<file path="src/rtl/toy_ldq_mem_responder.sv">
// In-order load request FIFO feeding a fixed-latency SRAM read port.
// Requests carry a branch epoch tag; stale-epoch heads are dropped at pop.
module toy_ldq_mem_responder #(
  parameter int BRANCH_WIDTH = 3,
  parameter int ADDR_WIDTH   = 32,
  parameter int DATA_WIDTH   = 32,
  parameter int IDX_WIDTH    = 4,
  parameter int DEPTH        = 4,
  parameter int MEM_LAT      = 2
) (
  input  logic                       clk,
  input  logic                       rst_n,
  input  logic                       req_vld,
  output logic                       req_rdy,
  input  logic [ADDR_WIDTH-1:0]      req_addr,
  input  logic [BRANCH_WIDTH-1:0]    req_branch_id,
  input  logic [IDX_WIDTH-1:0]       req_idx,
  input  logic [BRANCH_WIDTH-1:0]    cur_branch_id,
  output logic                       mem_rd_en,
  output logic [ADDR_WIDTH-1:0]      mem_rd_addr,
  input  logic [DATA_WIDTH-1:0]      mem_rd_data,
  output logic                       mem_ack_vld,
  output logic [BRANCH_WIDTH-1:0]    mem_ack_branch_id,
  output logic [IDX_WIDTH-1:0]       mem_ack_idx,
  output logic [DATA_WIDTH-1:0]      mem_ack_data,
  output logic [$clog2(DEPTH):0]     occupancy
);

  localparam int AW = $clog2(DEPTH);
  localparam int PW = AW + 1;
  localparam int TW = BRANCH_WIDTH + IDX_WIDTH;
  localparam int EW = ADDR_WIDTH + TW;

  logic [PW-1:0]      wr_ptr_q, wr_ptr_d, rd_ptr_q, rd_ptr_d;
  logic [EW-1:0]      fifo_q [DEPTH];
  logic [EW-1:0]      fifo_d [DEPTH];
  logic [MEM_LAT-1:0] pipe_vld_q, pipe_vld_d;
  logic [TW-1:0]      pipe_tag_q [MEM_LAT];
  logic [TW-1:0]      pipe_tag_d [MEM_LAT];

  logic [PW-1:0]           occ;
  logic                    push, pop, issue;
  logic [EW-1:0]           head;
  logic [ADDR_WIDTH-1:0]   head_addr;
  logic [BRANCH_WIDTH-1:0] head_br;
  logic [IDX_WIDTH-1:0]    head_idx;

  // Pointers carry a wrap bit, so occupancy is a plain difference.
  assign occ       = wr_ptr_q - rd_ptr_q;
  assign occupancy = occ;
  assign req_rdy   = (occ != PW'(DEPTH));
  assign push      = req_vld & req_rdy;
  assign pop       = (occ != '0);

  assign head = fifo_q[rd_ptr_q[AW-1:0]];
  assign {head_addr, head_br, head_idx} = head;

  // Epoch 0 is never current, so a zero cur_branch_id blocks every issue.
  assign issue       = pop && (head_br == cur_branch_id) && (cur_branch_id != '0);
  assign mem_rd_en   = issue;
  assign mem_rd_addr = head_addr;

  assign mem_ack_vld = pipe_vld_q[MEM_LAT-1];
  assign {mem_ack_branch_id, mem_ack_idx} = pipe_tag_q[MEM_LAT-1];
  assign mem_ack_data = mem_ack_vld ? mem_rd_data : '0;

  always_comb begin
    wr_ptr_d = wr_ptr_q;
    rd_ptr_d = rd_ptr_q;
    for (int i = 0; i < DEPTH; i++) fifo_d[i] = fifo_q[i];
    if (push) begin
      fifo_d[wr_ptr_q[AW-1:0]] = {req_addr, req_branch_id, req_idx};
      wr_ptr_d = wr_ptr_q + 1'b1;
    end
    if (pop) rd_ptr_d = rd_ptr_q + 1'b1;
  end

  always_comb begin
    pipe_vld_d    = '0;
    pipe_vld_d[0] = issue;
    pipe_tag_d[0] = {head_br, head_idx};
    for (int i = 1; i < MEM_LAT; i++) begin
      pipe_vld_d[i] = pipe_vld_q[i-1];
      pipe_tag_d[i] = pipe_tag_q[i-1];
    end
  end

  always_ff @(posedge clk or negedge rst_n) begin
    if (!rst_n) begin
      wr_ptr_q   <= '0;
      rd_ptr_q   <= '0;
      pipe_vld_q <= '0;
      for (int i = 0; i < DEPTH; i++) fifo_q[i] <= '0;
      for (int i = 0; i < MEM_LAT; i++) pipe_tag_q[i] <= '0;
    end else begin
      wr_ptr_q   <= wr_ptr_d;
      rd_ptr_q   <= rd_ptr_d;
      pipe_vld_q <= pipe_vld_d;
      for (int i = 0; i < DEPTH; i++) fifo_q[i] <= fifo_d[i];
      for (int i = 0; i < MEM_LAT; i++) pipe_tag_q[i] <= pipe_tag_d[i];
    end
  end

endmodule

</file>
<file path="config.mk">
export PLATFORM = asap7
export DESIGN_NAME = toy_ldq_mem_responder
export DESIGN_NICKNAME = d
export VERILOG_FILES = /design/src/rtl/toy_ldq_mem_responder.sv
export SDC_FILE = /design/constraint.sdc
export NUM_CORES = 1
export LEC_CHECK = 0
export ABC_AREA = 1
export BUFFER_PORTS_ARGS = -buffer_cell BUFx2_ASAP7_75t_R
export CAP_MARGIN = 20
export CORE_ASPECT_RATIO = 1.1
export CORE_MARGIN = 1
export CORE_UTILIZATION = 60
export CORNER = TC
export CTS_BUF_LIST = BUFx4_ASAP7_75t_R BUFx8_ASAP7_75t_R BUFx16f_ASAP7_75t_R
export DETAILED_ROUTE_END_ITERATION = 16
export GPL_TIMING_DRIVEN = 0
export PLACE_DENSITY = 0.94
export SYNTH_ARGS = -nofsm -noshare
export SYNTH_HDL_FRONTEND = slang
export SYNTH_SLANG_ARGS = --single-unit
</file>
<file path="constraint.sdc">
# times in ps, capacitances in fF
create_clock -name clk -period 460 [get_ports clk]
set_input_delay 46 -clock clk [delete_from_list [all_inputs] [get_ports clk]]
set_output_delay 46 -clock clk [all_outputs]
set_load 3 [all_outputs]
</file>
Word level (Yosys, flattened, before mapping)
Cells that the tools add are included.
- bits in registers: 178
- input bits: 77
- word-level logic and storage cells: 32
- $add $sub $neg: 3
- $lt $le $gt $ge: 3
- equality and inequality tests: 2
- multiplexer cells: 7
- bitwise operators: 3
- reductions and logical operators: 5
- operator list (operator ; number):
    $bwmux 156 ; 1
    $mux 39 ; 3
    $bmux 39 s2 ; 1
    $demux 39 s2 ; 1
    $mux 32 ; 1
    $add 3x1->3 const B ; 2
    $ge 3x3->1 const B ; 2
    $not 2->3 ; 2
    $reduce_bool 3->1 ; 2
    $eq 3x3->1 ; 1
    $logic_and 1x1->1 ; 3
    $lt 3x1->1 const B ; 1
    $ne 3x3->1 const B ; 1
    $sub 3x3->3 ; 1
    $and 1x1->1 ; 1

Longest topological paths before layout
Gate-level depths: netlist (run 1).
- word-level depth: 7
- gate-level depth with buffers: 13

Least setup slack after synthesis (run 1)
No wires, ideal clock.
- path type: register -> register
- start point: register rd_ptr_q[1]
- end point: register fifo_q[106] (netlist name)
- arrival time: 469.5 ps
- setup slack: -31.5 ps
- stages on the path, launching flop included: 13
- path through: DFFASRHQNx1 BUFx2 INVx1 BUFx2 BUFx2 FAx1 NOR2x2 INVx2 OAI21x1 BUFx4f BUFx4f OAI21x1 NAND2x1
- longest elaborated chain between the ends: 3
- ends and longest elaborated chain (element ; RTL line ; text):
    start, declared ; 34 ; logic [PW-1:0] wr_ptr_q, wr_ptr_d, rd_ptr_q, rd_ptr_d;
    start signal, assigned ; 97 ; rd_ptr_q <= rd_ptr_d;
    $sub 3x3->3 ; 49 ; assign occ = wr_ptr_q - rd_ptr_q;
    via occupancy[1] ; 26 ; output logic [$clog2(DEPTH):0] occupancy
    $ne 3x3->1 ; 51 ; assign req_rdy = (occ != PW'(DEPTH));
    $and 1x1->1 ; 52 ; assign push = req_vld & req_rdy;
    end, declared ; 35 ; logic [EW-1:0] fifo_q [DEPTH];
The timed path passes the listed nets, and every way through them passes these cells.
A chain may end at the register's enable or synchronous reset.

Worst setup path in the final report (run 1)
- start point: register rd_ptr_q[0]
- end point: output mem_rd_en
- longest elaborated chain between the ends: 7
- ends and longest elaborated chain (element ; RTL line ; text):
    $not 2->3 (implied by the code) ; 55 ; assign head = fifo_q[rd_ptr_q[AW-1:0]];
    $bmux 39 s2 ; 55 ;
    $mux 39 (implied by the code) (2 in a row) ; 55 ;
    $eq 3x3->1 ; 59 ; assign issue = pop && (head_br == cur_branch_id) && (cur_branch_id != '0);
    $logic_and 1x1->1 (*) (2 in a row) ; 59 ;
    end, declared ; 19 ; output logic mem_rd_en,
Mark *: on every way between the ends. The rest lies on a longest branch, timed or not. The select of a mux whose other input is x is not followed.

==> flow_summary.toml, run 1 <==
[yosys]
synth_compound_area_share_pct = 19.14
synth_xor_area_share_pct = 1.059
yosys_warnings = 1
ys_seq_area_share_pct = 40.16
syn_avg_cell_area_um2 = 0.1402
synth_comb_area_leader = "simple AND/OR/NAND/NOR gates"
netlist_instances = 1198
netlist_area_um2 = 168.0
yosysUniqueCellTypes = 24
synth_top_cell_by_area = "DFFASRHQNx1"
synth-simple-area-share_pct = 26.69
synth_area_leaders = "DFFASRHQNx1 (40%), NAND3x1 (15%), OAI21x1 (11%)"
yosysTopAreaCellShare_pct = 40.16
synth-adder-area-share_pct = 0.1215
ys_ff_latch = 178

[route]
vias = 12550
drt_wl_total_um = 4022
viasPerCell = 7.182
wire_per_inst_um = 2.302
final_antenna_net_count = 0
drtIter0Drc = 302
firstDrtPassIters = 5
drcViolationCount = 0

[placement]
placed_area_um2 = 188.8
gp_congestion = 0.5831
pre_cts_ws_ps = -26.52
dp_hpwl_um = 2635
io_buffer_count = 114

[power]
power.share.clock_pct = 13.3
ir_drop_mv = 9.624
p_seq_share_pct = 24.0
power_leakage_nw = 130.1
intPower_w = 0.001823
comb_power_share_pct = 62.7
power.density_nw_per_um2 = 17320
power.switching_w = 0.001701
netSwitchingFraction_pct = 48.27
p_total_w = 0.003524

[cells_and_area]
n_antenna_cell = 0
area_delta_synth_final_pct = 21.06
num-nets-final = 1685
fin_area_um2 = 203.4
drive_gt1_share_pct = 28.41
fillers = 1034

[cts]
cts_buffers = 17
cts_tree = "built"
root_buffer = "BUFx4"
cts.htree.levels = 4
path_clk_slew_ps = 16
clockBufferDepth = 2
clk_latency_ps = 110
clock_sinks = 178

[sta]
finalCriticalPeriod_ps = 472.7
tightest_slew_ps = 248.6
timing.final.hold_violations = 0
timing.final.ws_setup_ps = -12.72
fin_crit_sh_pct = 102.8
slew_headroom_pct = 22.31
clock.fmax_mhz = 2115
skew_ps = 6.860
timing.hold.ws_ps = 4.560
finalSetupViolations = 17
rsz0062_at_grt = "true"
finalMaxSlewViolations = 0

[grt]
grt_pass1_vias = 11710
grt_overflow_total = 0
grt_max_degree = 70
track_usage_pct = 13.86
grt_pass1_wl_um = 6182

[critical_path]
worstPathMaxFanout = 5
cp.required_ps = 414
path_class = "flip-flop to output pin"
critical_path_arrival_ps = 427
crit_path_end_kind = "output pin"
start_kind = "flip-flop"

[floorplan]
die_x_um = 17.95
initial_core_util_pct = 61.24
die_y_um = 19.55
die_area_um2 = 351.0
core_um2 = 274.3
rows = 64
io_pins = 154

[status]
status = "finished, violations left"
violations = "negative setup slack"

[worst_hold_path]
min_path_type = "input port to flip-flop"

[flow_run]
cap_violations = 0
synth_stat cells:
cell type      n
AND2x2        34
NOR2x2         1
AO21x1        37
XNOR2x2        2
INVx1        186
BUFx3         18
BUFx6f        14
FAx1           1
AND3x1         1
NAND2x1      169
AOI21x1       38
INVx2          1
AO221x1       36
TIEHIx1        1
BUFx4          2
BUFx4f         2
NOR3x1         1
NAND3x1      156
XOR2x1         1
DFFASRHQNx1  178
NOR2x1        19
BUFx2        127
OAI21x1      165
XOR2x2         8
registers in the layout, indices dropped and copies added (netlist names):
signal             flops
rd_ptr_q               3
fifo_q               156
pipe_vld_q             2
mem_ack_idx            4
pipe_tag_d             7
mem_ack_branch_id      3
wr_ptr_q               3
cell type report:
class | count | area (um^2) | share of cell area (%)
multi-input cells | 669 | 79.14 | 38.91
inverters | 187 | 8.281 | 4.072
plain buffers | 162 | 13.87 | 6.817
clock buffers | 19 | 5.511 | 2.710
well taps | 128 | 3.732 | 1.835
clock inverters | 12 | 1.035 | 0.5090
repair buffers | 214 | 16.56 | 8.143
tie cells | 178 | 7.786 | 3.828
flip-flops and latches | 178 | 67.48 | 33.18
critical path: stages (launching register included):
cell and delay (ps):
DFFASRHQNx1 67, BUFx6f 29, BUFx12f 18, NOR2x2 11
FAx1 51, BUFx3 33, NOR2x2 14, INVx2 11
NOR2x1 16, NOR2x1 14, NAND2x1 13, NOR2x1 15
BUFx3 23
metal layers:
| layer | routed length (um) | GRT usage, % | part of all wire, % |
|---|---|---|---|
| M2 | 1087 | 29.24 | 27 |
| M3 | 2169 | 30.50 | 54 |
| M4 | 591 | 3.373 | 15 |
| M5 | 173 | 4.184 | 4.3 |
| M6 | 0 | 0 | 0 |
| M7 | 0 | 0 | 0 |
power by group through the flow:
stage / clock network [W] / registers, W / logic (W)
finish: 0.000470 / 0.000845 / 0.00221
global route: 0.000484 / 0.000853 / 0.00228
CTS: 0.000467 / 0.000841 / 0.00217
detailed placement: 0 / 0.000849 / 0.00208
global placement: 0 / 0.000846 / 0.00204
floorplan: 0 / 0.000836 / 0.00172
through the flow:
stage	std cells	util, %	TNS (ps)
global route	1747	74.14	-294.1
floorplan	1375	-	0
CTS	1746	74.09	-2.751
finish	1747	74.14	-53.32
detailed placement	1619	68.83	-2935
global placement	1617	68.49	-1930
path summary, 6_finish.rpt:
path	slack [ps]	to	from	cells past startpoint
max	-13	mem_rd_en	rd_ptr_q[0]	12
max reg2reg	51	fifo_q[11]	rd_ptr_q[0]	12
min	5	fifo_q[82]	req_branch_id[0]	5
min reg2reg	43	mem_ack_idx[3]	pipe_tag_d[3]	1
max in group asynchronous	327	fifo_q[27]	rst_n	6
min in group asynchronous	17	pipe_tag_d[4]	rst_n	6
cell usage in the layout, fill, tap and decap left out, types with 4 or more instances in the layout:
cell | Yosys | final
NAND3x1 | 156 | 156
AO21x1 | 37 | 37
OAI21x1 | 165 | 165
INVx1 | 186 | 183
NOR2x1 | 19 | 17
BUFx3 | 18 | 27
BUFx16f | 0 | 16
BUFx2 | 127 | 321
AO221x1 | 36 | 36
TIEHIx1 | 1 | 178
AND2x2 | 34 | 34
INVx4 | 0 | 5
AOI21x1 | 38 | 38
XOR2x2 | 8 | 9
BUFx4f | 2 | 4
DFFASRHQNx1 | 178 | 178
BUFx4 | 2 | 4
NAND2x1 | 169 | 168
INVx2 | 1 | 4
BUFx6f | 14 | 17
timing repair:
action,in CTS,in global routing
pin swaps,5,3
hold buffers,86,1
setup endpoints to repair,188,32
endpoints found under the hold margin,207,2
gates resized for setup,22,4
setup buffers,10,2
cell families (layout without fill, tap and decap cells):
logic type | Yosys count | after routing
adder cells (fa/ha/maj) | 1 | 1
AO/OA/AOI/OAI | 276 | 276
other | 1 | 178
AND/OR/NAND/NOR | 381 | 381
flip-flops | 178 | 178
XOR/XNOR | 11 | 11
buffers and inverters | 350 | 594
No activity file was read; power rests on OpenSTA's default activity.
==> run 2, diff against run 1 <==
==> constraint.sdc (replaced) <==
# times in ps, capacitances in fF
create_clock -name clk -period 520 [get_ports clk]
set_input_delay 104 -clock clk [delete_from_list [all_inputs] [get_ports clk]]
set_output_delay 104 -clock clk [all_outputs]
set_load 3 [all_outputs]
==> flow_summary.toml, run 2 (same netlist as run 1, synthesis figures left out) <==
[status]
status = "finished, violations left"
violations = "negative setup slack"

[sta]
timing.hold.ws_ps = 12.21
skew_ps = 8.268
finalMaxSlewViolations = 0
clock.fmax_mhz = 1905
slew_headroom_pct = 65.62
finalCriticalPeriod_ps = 525.1
tightest_slew_ps = 110.0
timing.final.ws_setup_ps = -5.072
fin_crit_sh_pct = 101.0
rsz0062_at_grt = "true"
finalSetupViolations = 1
timing.final.hold_violations = 0

[cells_and_area]
n_antenna_cell = 0
fillers = 1083
fin_area_um2 = 198.7
largest_reg_flops = 156
drive_gt1_share_pct = 24.40
regMostFlops = "fifo_q"
area_delta_synth_final_pct = 18.28
layout_common_cells = "BUFx2 (236), INVx1 (183), DFFASRHQNx1 (178), TIEHIx1 (178), NAND2x1 (169)"
final_common_cell = "BUFx2"
num-nets-final = 1598

[critical_path]
slowest_stage = "DFFASRHQNx1"
critical_path_arrival_ps = 421
worstPathCellList = "BUFx6f > BUFx6f > NOR2x2 > FAx1 > XOR2x2 > XOR2x2 > NOR2x1 > NOR2x1 > NAND2x1 > NOR2x1 > BUFx3"
cp.required_ps = 416
path_class = "flip-flop to output pin"
max_stage_delay_ps = 66
start_kind = "flip-flop"
worstPathMaxFanout = 10
crit_path_end_kind = "output pin"
timing.critical_path.mode_cell = "NOR2x1"

[cts]
cts_tree = "built"
cts_buffers = 17
clk_latency_ps = 111
root_buffer = "BUFx4"
path_clk_slew_ps = 16
cts.htree.levels = 4
clockBufferDepth = 2
clock_sinks = 178

[floorplan]
io_pins = 154
core_um2 = 274.3
die_y_um = 19.55
initial_core_util_pct = 61.24
die_x_um = 17.95
rows = 64
die_area_um2 = 351.0

[route]
wire_per_inst_um = 2.308
drtIter0Drc = 278
final_antenna_net_count = 0
vias = 11950
drt_wl_total_um = 3834
viasPerCell = 7.194
wl_m3_um = 2016
firstDrtPassIters = 6
wl_m2_um = 1112
dr_wl_m4_um = 508
drcViolationCount = 0

[placement]
gp_congestion = 0.5768
placed_area_um2 = 189.2
dp_hpwl_um = 2623
io_buffer_count = 114

[grt]
track_usage_pct = 13.30
grt_pass1_wl_um = 5949
grt_overflow_total = 0
grt_pass1_vias = 11230
grt_max_degree = 72

[flow_run]
cap_violations = 0

[power]
power_leakage_nw = 125.0
intPower_w = 0.001604
netSwitchingFraction_pct = 48.20
p_seq_share_pct = 24.1
power.switching_w = 0.001493
power.density_nw_per_um2 = 15580
ir_drop_mv = 9.593
comb_power_share_pct = 61.8
p_total_w = 0.003097
power.share.clock_pct = 14.1

[worst_hold_path]
min_path_type = "input port to async pin"
[run 2: cell count changes in the layout (fill, tap and decap cells not counted), sizes merged]
cell / previous run / this run
CKINVDC: 0 / 5
BUF: 395 / 308
INV: 199 / 195
[run 2: worst max-delay path, delay by kind of cell, from the launching register on]
family | cells | cell delay [ps]
adders and majority gates | 1 | 22
and+or+nand+nor | 5 | 74
buffers and inverters | 3 | 72
DFF | 1 | 66
xor gates and xnor gates | 2 | 75
[run 2: worst paths after layout]
path,from,slack [ps],to,depth (start not counted)
setup / recovery,rd_ptr_q[0],-5,mem_rd_en,11
hold / removal,rst_n,12,pipe_tag_d[2],2
setup reg to reg,rd_ptr_q[0],109,fifo_q[71],13
hold reg to reg,pipe_vld_q[0],42,pipe_vld_q[1],1
max in group asynchronous,rst_n,324,fifo_q[28],5
min in group clk,req_idx[3],26,fifo_q[120],3
[run 2: power groups by stage]
stage,sequential (W),combinational (W),clock (W)
global route,0.000753,0.00198,0.000450
finish,0.000745,0.00191,0.000437
global placement,0.000748,0.00180,0
CTS,0.000743,0.00189,0.000437
floorplan,0.000739,0.00152,0
detailed placement,0.000751,0.00183,0
[run 2: repair_timing]
| item | in CTS | in global routing |
|---|---|---|
| gates cloned | 0 | 0 |
| setup endpoints to repair | 55 | 31 |
| endpoints found under the hold margin | 5 | 0 |
| pin swaps | 3 | 2 |
| resized for setup | 19 | 10 |
| setup buffers | 8 | 1 |
| hold buffers | 1 | 0 |
[run 2: routing by layer]
metal / vias up / track usage, % / part of all wire (%)
M3: 1109 / 28.14 / 53
M1: 4224 / - / -
M2: 6439 / 28.26 / 29
M5: 0 / 5.484 / 5.2
M4: 178 / 3.062 / 13
M6: 0 / 0 / 0
M7: - / 0 / 0
[run 2: layout make-up]
| cell class | instances | area [um^2] | area share, % |
|---|---|---|---|
| Sequential cell | 178 | 67.48 | 33.96 |
| Clock inverter | 13 | 2.508 | 1.262 |
| Tap cell | 128 | 3.732 | 1.878 |
| Multi-Input combinational cell | 669 | 79.14 | 39.83 |
| Inverter | 187 | 8.296 | 4.175 |
| Buffer | 162 | 13.72 | 6.904 |
| Tie cell | 178 | 7.786 | 3.918 |
| Clock buffer | 19 | 5.511 | 2.773 |
| Timing Repair Buffer | 127 | 10.54 | 5.305 |
[run 2: through the flow]
step	utilization [%]	TNS (ps)	cells	setup slack, ps
after floorplan	-	0	1375	2.197
after global placement	68.46	-32.05	1617	-32.05
after detailed placement	68.95	-29.48	1620	-29.48
after CTS	72.35	-9.283	1661	-8.229
after global routing	72.43	-14.49	1661	-14.49
final	72.43	-5.072	1661	-5.072
==> run 3, diff against run 2 <==
Settings changed: CORE_UTILIZATION 60 to 54, PLACE_DENSITY 0.94 to 0.9.
Clock period 520 ps to 460 ps, I/O delays scaled along.
==> flow_summary.toml, run 3 (same netlist as run 1, synthesis figures left out) <==
[critical_path]
r2r_cells = 15
crit_path_end_kind = "output pin"
reg2reg_to = "fifo_q[114]"
start_kind = "flip-flop"
path_class = "flip-flop to output pin"
worstPathMaxFanout = 2
worstSetupStartpoint = "rd_ptr_q[1]"
cp.required_ps = 368
crit_path_end = "mem_rd_en"
r2r_start = "rd_ptr_q[1]"
r2r_slack_ps = 35
critical_path_arrival_ps = 419

[cells_and_area]
regArea_um2 = 67.48
regMostFlops = "fifo_q"
area_delta_synth_final_pct = 20.03
layout_common_cells = "BUFx2 (212), INVx1 (183), DFFASRHQNx1 (178), TIEHIx1 (178), NAND2x1 (168)"
largest_reg_flops = 156
multi_input_area_um2 = 79.20
fillers = 1277
fin_area_um2 = 201.7
final_common_cell = "BUFx2"
num-nets-final = 1613
drive_gt1_share_pct = 25.19
n_antenna_cell = 0

[route]
drt_wl_total_um = 3839
firstDrtPassIters = 6
dr_wl_m4_um = 480
drtIter0Drc = 274
drcViolationCount = 0
vias = 11900
final_antenna_net_count = 0
wl_m3_um = 2045
wire_per_inst_um = 2.280
viasPerCell = 7.066
top_layer_used = "M5"
wl_m2_um = 1152

[floorplan]
core_um2 = 307.3
initial_core_util_pct = 54.66
rows = 68
die_area_um2 = 385.7
io_pins = 154
die_y_um = 20.50
die_x_um = 18.82

[grt]
track_usage_pct = 12.00
grt_pass1_wl_um = 5860
grt_overflow_total = 0
grt_pass1_vias = 11270
grt_max_degree = 65

[cts]
clockBufferDepth = 2
cts_buffers = 17
clock_sinks = 178
path_clk_slew_ps = 16
root_buffer = "BUFx4"
cts_tree = "built"
clk_latency_ps = 111
cts.htree.levels = 4

[power]
power.density_nw_per_um2 = 17940
ir_drop_mv = 8.328
intPower_w = 0.001896
netSwitchingFraction_pct = 47.57
comb_power_share_pct = 63.1
power_leakage_nw = 130.0
p_seq_share_pct = 23.3
power.switching_w = 0.001721
power.share.clock_pct = 13.6

[placement]
pre_cts_ws_ps = -31.61
dp_hpwl_um = 2640
io_buffer_count = 114
placed_area_um2 = 189.3
gp_congestion = 0.5830

[sta]
finalCriticalPeriod_ps = 511.2
slew_headroom_pct = 57.21
timing.final.hold_violations = 0
timing.hold.ws_ps = 12.86
clock.fmax_mhz = 1956
fin_crit_sh_pct = 111.1
finalSetupViolations = 27
tightest_slew_ps = 136.9
timing.final.ws_setup_ps = -51.25
skew_ps = 8.352
rsz0062_at_grt = "true"
finalMaxSlewViolations = 0

[flow_run]
cap_violations = 0

[status]
status = "finished, violations left"
violations = "negative setup slack"

[worst_hold_path]
min_path_type = "input port to async pin"
run 3: changes by cell type in the layout (fill, tap and decap cells not counted), sizes merged:
cell	before	now
CKINVDC	5	4
INV	195	198
BUF	308	321
run 3: timing repair:
action	in CTS	in global routing
setup buffers	16	10
setup endpoints to repair	166	35
hold endpoints to repair	1	0
hold buffers	1	0
gates resized for setup	26	44
pin swaps	5	4
run 3: cell type report:
cell class,instances,area share (%)
tap,136,1.967
tie,178,3.861
buffer,161,7.490
timing repair buffer,143,5.972
clock buffer,17,2.596
sequential,178,33.46
inverter,187,4.128
clock inverter,15,1.251
multi-input combinational,669,39.27
run 3: worst min path at each step:
stage                             start                   end  slack (ps)  cells past startpoint
after floorplan           pipe_tag_d[4]  mem_ack_branch_id[0]          47                      1
after global placement    pipe_tag_d[6]  mem_ack_branch_id[2]          47                      1
after detailed placement  pipe_tag_d[2]        mem_ack_idx[2]          47                      1
after CTS                    req_idx[2]            fifo_q[80]          14                      3
after global routing        req_addr[5]            fifo_q[90]          12                      3
final                             rst_n            fifo_q[30]          13                      2
run 3: critical path, stage by stage (launching register included):
cell	delay, ps
DFFASRHQNx1	59
BUFx6f	22
INVx5	8
BUFx12f	17
BUFx12f	16
FAx1	49
BUFx3	28
NOR2x2	14
INVx2	12
NOR2x1	16
NOR2x1	13
NAND2x1	14
NOR2x1	14
BUFx3	24
run 3: metrics by stage:
| step | power [W] | std cells | TNS (ps) | util, % |
|---|---|---|---|---|
| finish | 0.003617 | 1684 | -412.6 | 65.61 |
| global route | 0.003717 | 1684 | -725.8 | 65.61 |
| CTS | 0.003512 | 1676 | -785.1 | 64.89 |
| detailed placement | 0.002933 | 1627 | -351.9 | 61.58 |
| global placement | 0.002901 | 1625 | -128.0 | 61.29 |
| floorplan | 0.002562 | 1375 | 0 | - |
run 3: power groups by stage:
stage | clock (W) | combinational [W] | sequential (W)
floorplan | 0 | 0.00173 | 0.000836
global placement | 0 | 0.00206 | 0.000846
detailed placement | 0 | 0.00208 | 0.000849
CTS | 0.000493 | 0.00218 | 0.000839
global route | 0.000508 | 0.00236 | 0.000851
finish | 0.000492 | 0.00228 | 0.000842
run 3: layer usage:
layer,GRT usage [%],up-vias
M5,3.802,0
M7,0,-
M6,0,0
M4,2.232,181
M2,26.31,6468
M1,-,4254
M3,26.04,996
